`src/rtl/bram_arbiter.sv`:
```
// bram_arbiter: round-robin two-master Wishbone arbiter for the shared block-RAM port, with strobe watchdog
module bram_arbiter #(
    parameter int timeout_cycles = 255,
    parameter int tmo_width      = 8
) (
    input  logic        sys_clk,
    input  logic        sys_rst_n,
    input  logic        m0_cyc_i,
    input  logic        m0_stb_i,
    input  logic        m0_we_i,
    input  logic [31:0] m0_adr_i,
    input  logic [31:0] m0_dat_i,
    input  logic [3:0]  m0_sel_i,
    output logic [31:0] m0_dat_o,
    output logic        m0_ack_o,
    output logic        m0_err_o,
    input  logic        m1_cyc_i,
    input  logic        m1_stb_i,
    input  logic        m1_we_i,
    input  logic [31:0] m1_adr_i,
    input  logic [31:0] m1_dat_i,
    input  logic [3:0]  m1_sel_i,
    output logic [31:0] m1_dat_o,
    output logic        m1_ack_o,
    output logic        m1_err_o,
    output logic        s_cyc_o,
    output logic        s_stb_o,
    output logic        s_we_o,
    output logic [31:0] s_adr_o,
    output logic [31:0] s_dat_o,
    output logic [3:0]  s_sel_o,
    input  logic [31:0] s_dat_i,
    input  logic        s_ack_i,
    output logic [1:0]  gnt_o
);
    typedef enum logic [1:0] {IDLE = 2'b00, GNT0 = 2'b01, GNT1 = 2'b10} state_t;

    localparam logic [tmo_width-1:0] tmo_last = tmo_width'(timeout_cycles - 1);

    state_t               r_state, w_state_nxt;
    logic                 r_last, w_last_nxt;
    logic [tmo_width-1:0] r_tmo, w_tmo_nxt;
    logic                 r_tmo_hit, w_tmo_hit_nxt;
    logic                 w_gnt_chg, w_tmo_cnt;

    // grant state, round-robin pointer and watchdog registers
    always_ff @(posedge sys_clk or negedge sys_rst_n) begin
        if (!sys_rst_n) begin
            r_state   <= IDLE;
            r_last    <= 1'b1;
            r_tmo     <= '0;
            r_tmo_hit <= 1'b0;
        end else begin
            r_state   <= w_state_nxt;
            r_last    <= w_last_nxt;
            r_tmo     <= w_tmo_nxt;
            r_tmo_hit <= w_tmo_hit_nxt;
        end
    end

    // next grant: round-robin on contention from IDLE, direct handover on release, never preempt
    always_comb begin
        w_state_nxt = r_state;
        case (r_state)
            IDLE: begin
                if (m0_cyc_i && m1_cyc_i) w_state_nxt = r_last ? GNT0 : GNT1;
                else if (m0_cyc_i)        w_state_nxt = GNT0;
                else if (m1_cyc_i)        w_state_nxt = GNT1;
            end
            GNT0:    if (!m0_cyc_i) w_state_nxt = m1_cyc_i ? GNT1 : IDLE;
            GNT1:    if (!m1_cyc_i) w_state_nxt = m0_cyc_i ? GNT0 : IDLE;
            default: w_state_nxt = IDLE;
        endcase
        w_last_nxt = (w_state_nxt == GNT0) ? 1'b0 : (w_state_nxt == GNT1) ? 1'b1 : r_last;
    end

    // slave-side mux driven from the registered grant; a pending timeout suppresses the strobe
    always_comb begin
        s_cyc_o = 1'b0;
        s_stb_o = 1'b0;
        s_we_o  = 1'b0;
        s_adr_o = '0;
        s_dat_o = '0;
        s_sel_o = '0;
        if (r_state == GNT0) begin
            s_cyc_o = m0_cyc_i;
            s_stb_o = m0_stb_i & ~r_tmo_hit;
            s_we_o  = m0_we_i;
            s_adr_o = m0_adr_i;
            s_dat_o = m0_dat_i;
            s_sel_o = m0_sel_i;
        end else if (r_state == GNT1) begin
            s_cyc_o = m1_cyc_i;
            s_stb_o = m1_stb_i & ~r_tmo_hit;
            s_we_o  = m1_we_i;
            s_adr_o = m1_adr_i;
            s_dat_o = m1_dat_i;
            s_sel_o = m1_sel_i;
        end
    end

    // watchdog: count unacknowledged strobe cycles, restart on ack, idle strobe or grant move
    always_comb begin
        w_gnt_chg     = w_state_nxt != r_state;
        w_tmo_cnt     = s_cyc_o & s_stb_o & ~s_ack_i;
        w_tmo_nxt     = (w_tmo_cnt && !w_gnt_chg) ? r_tmo + 1'b1 : '0;
        w_tmo_hit_nxt = w_tmo_cnt & ~w_gnt_chg & (r_tmo == tmo_last);
    end

    assign gnt_o    = r_state;
    assign m0_dat_o = s_dat_i;
    assign m1_dat_o = s_dat_i;
    assign m0_ack_o = s_ack_i & gnt_o[0];
    assign m1_ack_o = s_ack_i & gnt_o[1];
    assign m0_err_o = r_tmo_hit & ~s_ack_i & gnt_o[0];
    assign m1_err_o = r_tmo_hit & ~s_ack_i & gnt_o[1];
endmodule

```
`config.mk`:
```
export PLATFORM = asap7
export DESIGN_NAME = bram_arbiter
export DESIGN_NICKNAME = d
export VERILOG_FILES = /design/src/rtl/bram_arbiter.sv
export SDC_FILE = /design/constraint.sdc
export NUM_CORES = 1
export LEC_CHECK = 0
export ABC_AREA = 0
export BUFFER_PORTS_ARGS = -buffer_cell BUFx2_ASAP7_75t_R
export CAP_MARGIN = 15
export CORE_MARGIN = 1
export CORE_UTILIZATION = 31
export CORNER = BC
export CTS_CLUSTER_DIAMETER = 5
export DETAILED_ROUTE_END_ITERATION = 7
export GPL_TIMING_DRIVEN = 0
export MAX_ROUTING_LAYER = M5
export PLACE_DENSITY_LB_ADDON = 0.3
export SLEW_MARGIN = 10
export SYNTH_ARGS = -nofsm -noshare
export SYNTH_HDL_FRONTEND = slang
export SYNTH_SLANG_ARGS = --single-unit
```
`constraint.sdc`:
```
# times in ps, capacitances in fF
create_clock -name sys_clk -period 190 [get_ports sys_clk]
set_input_delay 19 -clock sys_clk [delete_from_list [all_inputs] [get_ports sys_clk]]
set_output_delay 19 -clock sys_clk [all_outputs]
set_load 5 [all_outputs]
```
==> impl_metrics.toml, run 1 <==
[status]
outcome = "finished with violations"
violations = "hold timing, setup timing"

[worst_setup_path]
critical_path.top_delay_family = "buffers and inverters"
critPathMaxStageDelay_ps = 52
cp.arrival_ps = 186
crit_buf_inv = 4
cp_slowest_cell = "DFFASRHQNx1"
cp_max_fo = 7
timing.critical_path.mode_cell = "BUFx6f"
crit_path_start_kind = "flip-flop"
path_class = "reg2out"
crit_chain = "BUFx3 > AND2x4 > BUFx6f > BUFx6f > AO22x2 > BUFx6f"
cp-end-kind = "output port"
cp.required_ps = 171

[power_and_ir_drop]
combPwrFrac = 0.836
powerDensity_nw_per_um2 = 17530
swShare = 0.4777
cellInternalPower_mw = 0.4712
seqPwrFrac = 0.078
power_mw = 0.9021
leakage_nw = 29.91
pwr-share-clk = 0.085
vdd_drop_max_mv = 4.464
power.switching_mw = 0.4309

[die]
die_area_um2 = 117.9
core-area_um2 = 76.05
initial_core_util = 0.3200
io_pins = 318
core.rowCount = 32
die_w_um = 10.86
dieHeight_um = 10.86

[logic_synthesis]
synth-async-reset-ratio = 1.000
synth_ff_type = "DFFASRHQNx1"
synth_adder_area_share = 0
synth.distinct_cells = 23
syn-instance-count = 212
yosysWarningCount = 1
yosys.area_share.simple = 0.1396
synth.avg_cell_area_um2 = 0.1148
synth.largest_area_cell = "AO22x1"
synth_comb_area_leader = "compound AO/OA/AOI/OAI gates"
synth_top_area_frac = 0.3667
synth_compound_area_frac = 0.4080
ys_seq_area_frac = 0.1869
ys_ff_latch = 12
synth.top_cells.by_area = "AO22x1, BUFx2, DFFASRHQNx1, AND2x2, AND3x2"
synth-xor-area-share = 0.01318
synth_area_um2 = 24.33

[layout]
fin_util = 0.6768
synthToLayoutAreaGrowth_pct = 111.5
fillers = 416
num_antenna_cells = 0
drive_gt1_frac = 0.8133
nets = 703

[grt]
grt_pass1_vias = 3458
track_usage = 0.1709
grt_start_max_net_pins = 13
overflow = 0
grt_pass1_wl_um = 1953

[routing]
drt_iter0_markers = 62
drc_errors = 0
routed_via_density = 6.122
drtAntennaViolNets = 0
wl_m3_um = 536
wl_um = 1372
m2Wirelength_um = 429
m4_wirelength_um = 247
dr.pass1.iters = 3
vias = 3606
post_drt_wl_per_cell_um = 2.329

[timing]
hold_viol_final = 3
worstMarginPinSlew_ps = 39.14
slew_violations = 0
setup_tns_ps = -627.3
setup_ws_ps = -15.47
finalSetupViolations = 70
clock_skew_ps = 2.364
slew_headroom = 0.8777
period_needed_ps = 205.5
whs_ps = -0.3596
max_freq_mhz = 4867
rsz0062_at_grt = "yes"
fin_crit_sh = 1.081

[cts]
cts_sinks = 12
cts.path.max_buffers = 2
clkLatencyLatePin_ps = 31
cts_tree = "done"
htree_levels = 1
cts_buffers = 3
cts.clk_slew.worst_paths_ps = 17
cts-root-buf = "BUFx2"

[placed_design]
gp_congestion = 0.6842
portBuffers = 285
place_ws_ps = -12.63
place_hpwl_um = 1174

[min_path]
min_path_type = "in2async"

[run]
drv_cap = 0
-- path summary, 6_finish.rpt --
check / cells past startpoint / slack [ps] / start / endpoint
min: 2 / -0.4 / sys_rst_n / r_tmo[6]
max: 6 / -15 / gnt_o[1] / s_adr_o[23]
min reg2reg: 2 / 50 / r_tmo[3] / r_tmo[3]
min in group sys_clk: 3 / 5 / m0_cyc_i / gnt_o[0]
max in group asynchronous: 2 / 166 / sys_rst_n / r_last
max reg2reg: 6 / 2 / gnt_o[1] / r_tmo[5]
-- per-layer routing --
layer | GRT usage | share of wire | vias up
M6 | - | 0 | 0
M3 | 0.2220 | 0.39 | 445
M1 | - | - | 1333
M5 | 0.08368 | 0.12 | 0
M4 | 0.09562 | 0.18 | 186
M7 | - | 0 | -
M2 | 0.2547 | 0.31 | 1642
-- registers in the layout, indices dropped and copies added, names as in the netlist --
register	cells
r_last	1
r_tmo_hit	1
gnt_o	2
r_tmo	8
-- final cells by class --
type	count	area, µm²	area share
Multi-Input combinational cell	114	14.10	0.2739
Clock buffer	4	0.3937	0.007649
Tap cell	64	1.866	0.03626
Timing Repair Buffer	297	23.59	0.4584
Tie cell	12	0.5249	0.01020
Inverter	8	0.3937	0.007649
Sequential cell	12	4.549	0.08839
Buffer	78	6.051	0.1176
-- through the flow --
stage | hold slack, ps | instances | area, µm²
3_5_place_dp | 23.37 | 572 | 47.46
6_report | -0.3596 | 589 | 51.47
5_1_grt | 0.1527 | 589 | 51.47
4_1_cts | 0.5856 | 584 | 50.52
2_1_floorplan | -6.792 | 223 | 24.82
3_3_place_gp | 23.62 | 572 | 47.46
-- Yosys cell counts, drive strengths merged (2+ instances only) --
master	number
AO22	71
XOR2	2
AND3	6
BUF	78
OR3	4
NAND2	5
AND2	13
INV	8
OA21	3
OR4	4
DFFASRHQN	12
-- cell families (layout without fill, tap and decap cells) --
group,after synthesis,in the layout
compound gates,76,76
xor+xnor,2,2
buf+inv,86,387
other cells,1,12
simple gates,35,36
flops,12,12
-- cell usage in the layout (no fill, tap or decap) --
master / n
AND2x2: 10
AND2x4: 3
AND3x2: 6
AND4x1: 1
AND4x2: 1
AO22x1: 56
AO22x2: 15
BUFx2: 304
BUFx3: 52
BUFx4f: 2
BUFx6f: 20
BUFx8: 1
DFFASRHQNx1: 12
INVx1: 6
INVx2: 1
INVx3: 1
NAND2x1: 5
NOR2x1: 1
OA21x2: 3
OAI21x1: 1
OAI22x1: 1
OR2x4: 1
OR3x1: 2
OR3x4: 2
OR4x1: 1
OR4x2: 3
TIEHIx1: 12
XOR2x2: 2
-- timing repair --
| item | CTS | global route |
|---|---|---|
| cloned | 2 | 1 |
| pin swaps | 2 | 7 |
| setup buffers | 5 | 3 |
| setup endpoints to repair | 70 | 78 |
| resized for setup | 95 | 25 |
| hold buffers | 1 | 1 |
| endpoints found under the hold margin | 12 | 1 |
-- power groups by stage --
stage	Sequential, mW	Clock (mW)	Combinational, mW
final	0.0708	0.0769	0.754
after global routing	0.0709	0.0807	0.776
after CTS	0.0709	0.0765	0.735
after detailed placement	0.0759	0	0.646
after global placement	0.0755	0	0.644
after floorplan	0.0743	0	0.408
Power figures use the tool's default switching activity.
==> inputs of run 2 (changes only) <==
--- a/config.mk
+++ b/config.mk
@@ -8,11 +8,11 @@
 export ABC_AREA = 0
 export BUFFER_PORTS_ARGS = -buffer_cell BUFx2_ASAP7_75t_R
 export CAP_MARGIN = 15
-export CORE_MARGIN = 1
-export CORE_UTILIZATION = 31
+export CORE_AREA = 1 1 10 10.2
 export CORNER = BC
 export CTS_CLUSTER_DIAMETER = 5
 export DETAILED_ROUTE_END_ITERATION = 7
+export DIE_AREA = 0 0 11 11.2
 export GPL_TIMING_DRIVEN = 0
 export MAX_ROUTING_LAYER = M5
 export PLACE_DENSITY_LB_ADDON = 0.3
==> constraint.sdc (replaced) <==
# times in ps, capacitances in fF
create_clock -name sys_clk -period 260 [get_ports sys_clk]
set_input_delay 26 -clock sys_clk [delete_from_list [all_inputs] [get_ports sys_clk]]
set_output_delay 26 -clock sys_clk [all_outputs]
set_load 5 [all_outputs]
==> impl_metrics.toml, run 2 (synthesized netlist as in run 1, its figures left out) <==
[grt]
grt_pass1_wl_um = 1834
grt_start_max_net_pins = 13
grt_pass1_vias = 3396
overflow = 0
track_usage = 0.1552

[die]
dieHeight_um = 11.20
io_pins = 318
core-area_um2 = 79.87
die_area_um2 = 123.2
core.rowCount = 33
initial_core_util = 0.3047
die_w_um = 11

[power_and_ir_drop]
power.switching_mw = 0.2970
combPwrFrac = 0.811
swShare = 0.5122
cellInternalPower_mw = 0.2828
vdd_drop_max_mv = 2.178
seqPwrFrac = 0.094
power_mw = 0.5798
pwr-share-clk = 0.096
powerDensity_nw_per_um2 = 12080
leakage_nw = 25.16

[worst_setup_path]
crit_buf_inv = 4
timing.critical_path.mode_cell = "BUFx2"
cp.required_ps = 234
crit_path_start_kind = "flip-flop"
critPathMaxStageDelay_ps = 60
crit_chain = "INVx2 > AND2x2 > BUFx3 > BUFx2 > AO22x1 > BUFx2"
critical_path.top_delay_family = "buffers and inverters"
cp.arrival_ps = 217
cp_slowest_cell = "DFFASRHQNx1"
cp_max_fo = 10
rrSetupSlack_ps = 73
cp-end-kind = "output port"
path_class = "reg2out"

[cts]
cts.path.max_buffers = 2
cts_tree = "done"
hold_buffers = 1
cts_resized = 0
cts.clk_slew.worst_paths_ps = 16
clkLatencyLatePin_ps = 30
htree_levels = 1
cts_setup_buffers = 0
cts_buffers = 3
cts-root-buf = "BUFx2"
cts_sinks = 12

[placed_design]
gp_congestion = 0.7170
place_inst = 574
place_ws_ps = 51.35
place_area_um2 = 47.52
portBuffers = 285
place_hpwl_um = 1208

[layout]
layout_commonest_cell = "BUFx2"
multi_input_area_um2 = 13.65
fin_area_um2 = 47.98
nets = 691
top_register = "r_tmo"
synthToLayoutAreaGrowth_pct = 97.18
drive_gt1_frac = 0.7875
largest_register_ffs = 8
fin_util = 0.6008
final_cells = 579
seqCellArea_um2 = 4.549
fillers = 507
num_antenna_cells = 0
final_cell_mix = "BUFx2, AO22x1, AND2x2, DFFASRHQNx1, TIEHIx1"

[timing]
slew_headroom = 0.8576
finalSetupViolations = 0
worstMarginPinSlew_ps = 45.58
setup_ws_ps = 17.32
whs_ps = 7.087
setup_tns_ps = 0
hold_viol_final = 0
period_needed_ps = 242.7
clock_skew_ps = 1.619
slew_violations = 0
fin_crit_sh = 0.9334
rsz0062_at_grt = "no"
max_freq_mhz = 4121

[routing]
vias = 3478
wl_um = 1308
dr.pass1.iters = 4
drc_errors = 0
routed_via_density = 6.007
post_drt_wl_per_cell_um = 2.259
drtAntennaViolNets = 0
drt_iter0_markers = 66

[min_path]
min_path_type = "in2async"

[run]
drv_cap = 0

[status]
outcome = "completed"
[run 2: final cells by class]
class,count,share of cell area
Tap cell,66,0.04011
Sequential cell,12,0.09480
Multi-Input combinational cell,113,0.2844
Inverter,8,0.008204
Timing Repair Buffer,286,0.4345
Tie cell,12,0.01094
Clock buffer,4,0.008204
Buffer,78,0.1188
[run 2: worst paths after layout]
kind	depth (start not counted)	to	start
max in group asynchronous	2	r_last	sys_rst_n
min in group sys_clk	2	gnt_o[1]	m1_cyc_i
hold / removal	2	r_tmo[6]	sys_rst_n
setup / recovery	6	s_adr_o[23]	gnt_o[0]
setup reg to reg	4	r_tmo[7]	r_tmo[0]
hold reg to reg	2	r_tmo[6]	r_tmo[6]
[run 2: power groups by stage]
| stage | Clock [mW] | Sequential, mW | Combinational (mW) |
|---|---|---|---|
| floorplan | 0 | 0.0543 | 0.298 |
| global placement | 0 | 0.0552 | 0.471 |
| detailed placement | 0 | 0.0556 | 0.472 |
| CTS | 0.0555 | 0.0544 | 0.474 |
| global route | 0.0575 | 0.0549 | 0.486 |
| finish | 0.0555 | 0.0543 | 0.470 |
[run 2: per-layer routing]
metal	global-route usage	wire [µm]	vias to the layer above
M6	-	0	0
M5	0.09753	200	0
M2	0.1998	357	1573
M3	0.1879	462	399
M1	-	-	1306
M7	-	0	-
M4	0.1185	287	200
[run 2: worst reg2reg max path, delay by kind of cell, from the launching register on]
family           cells  stage delay [ps]
AND/OR/NAND/NOR      3               92
XOR/XNOR             1               25
flip-flops           1               58
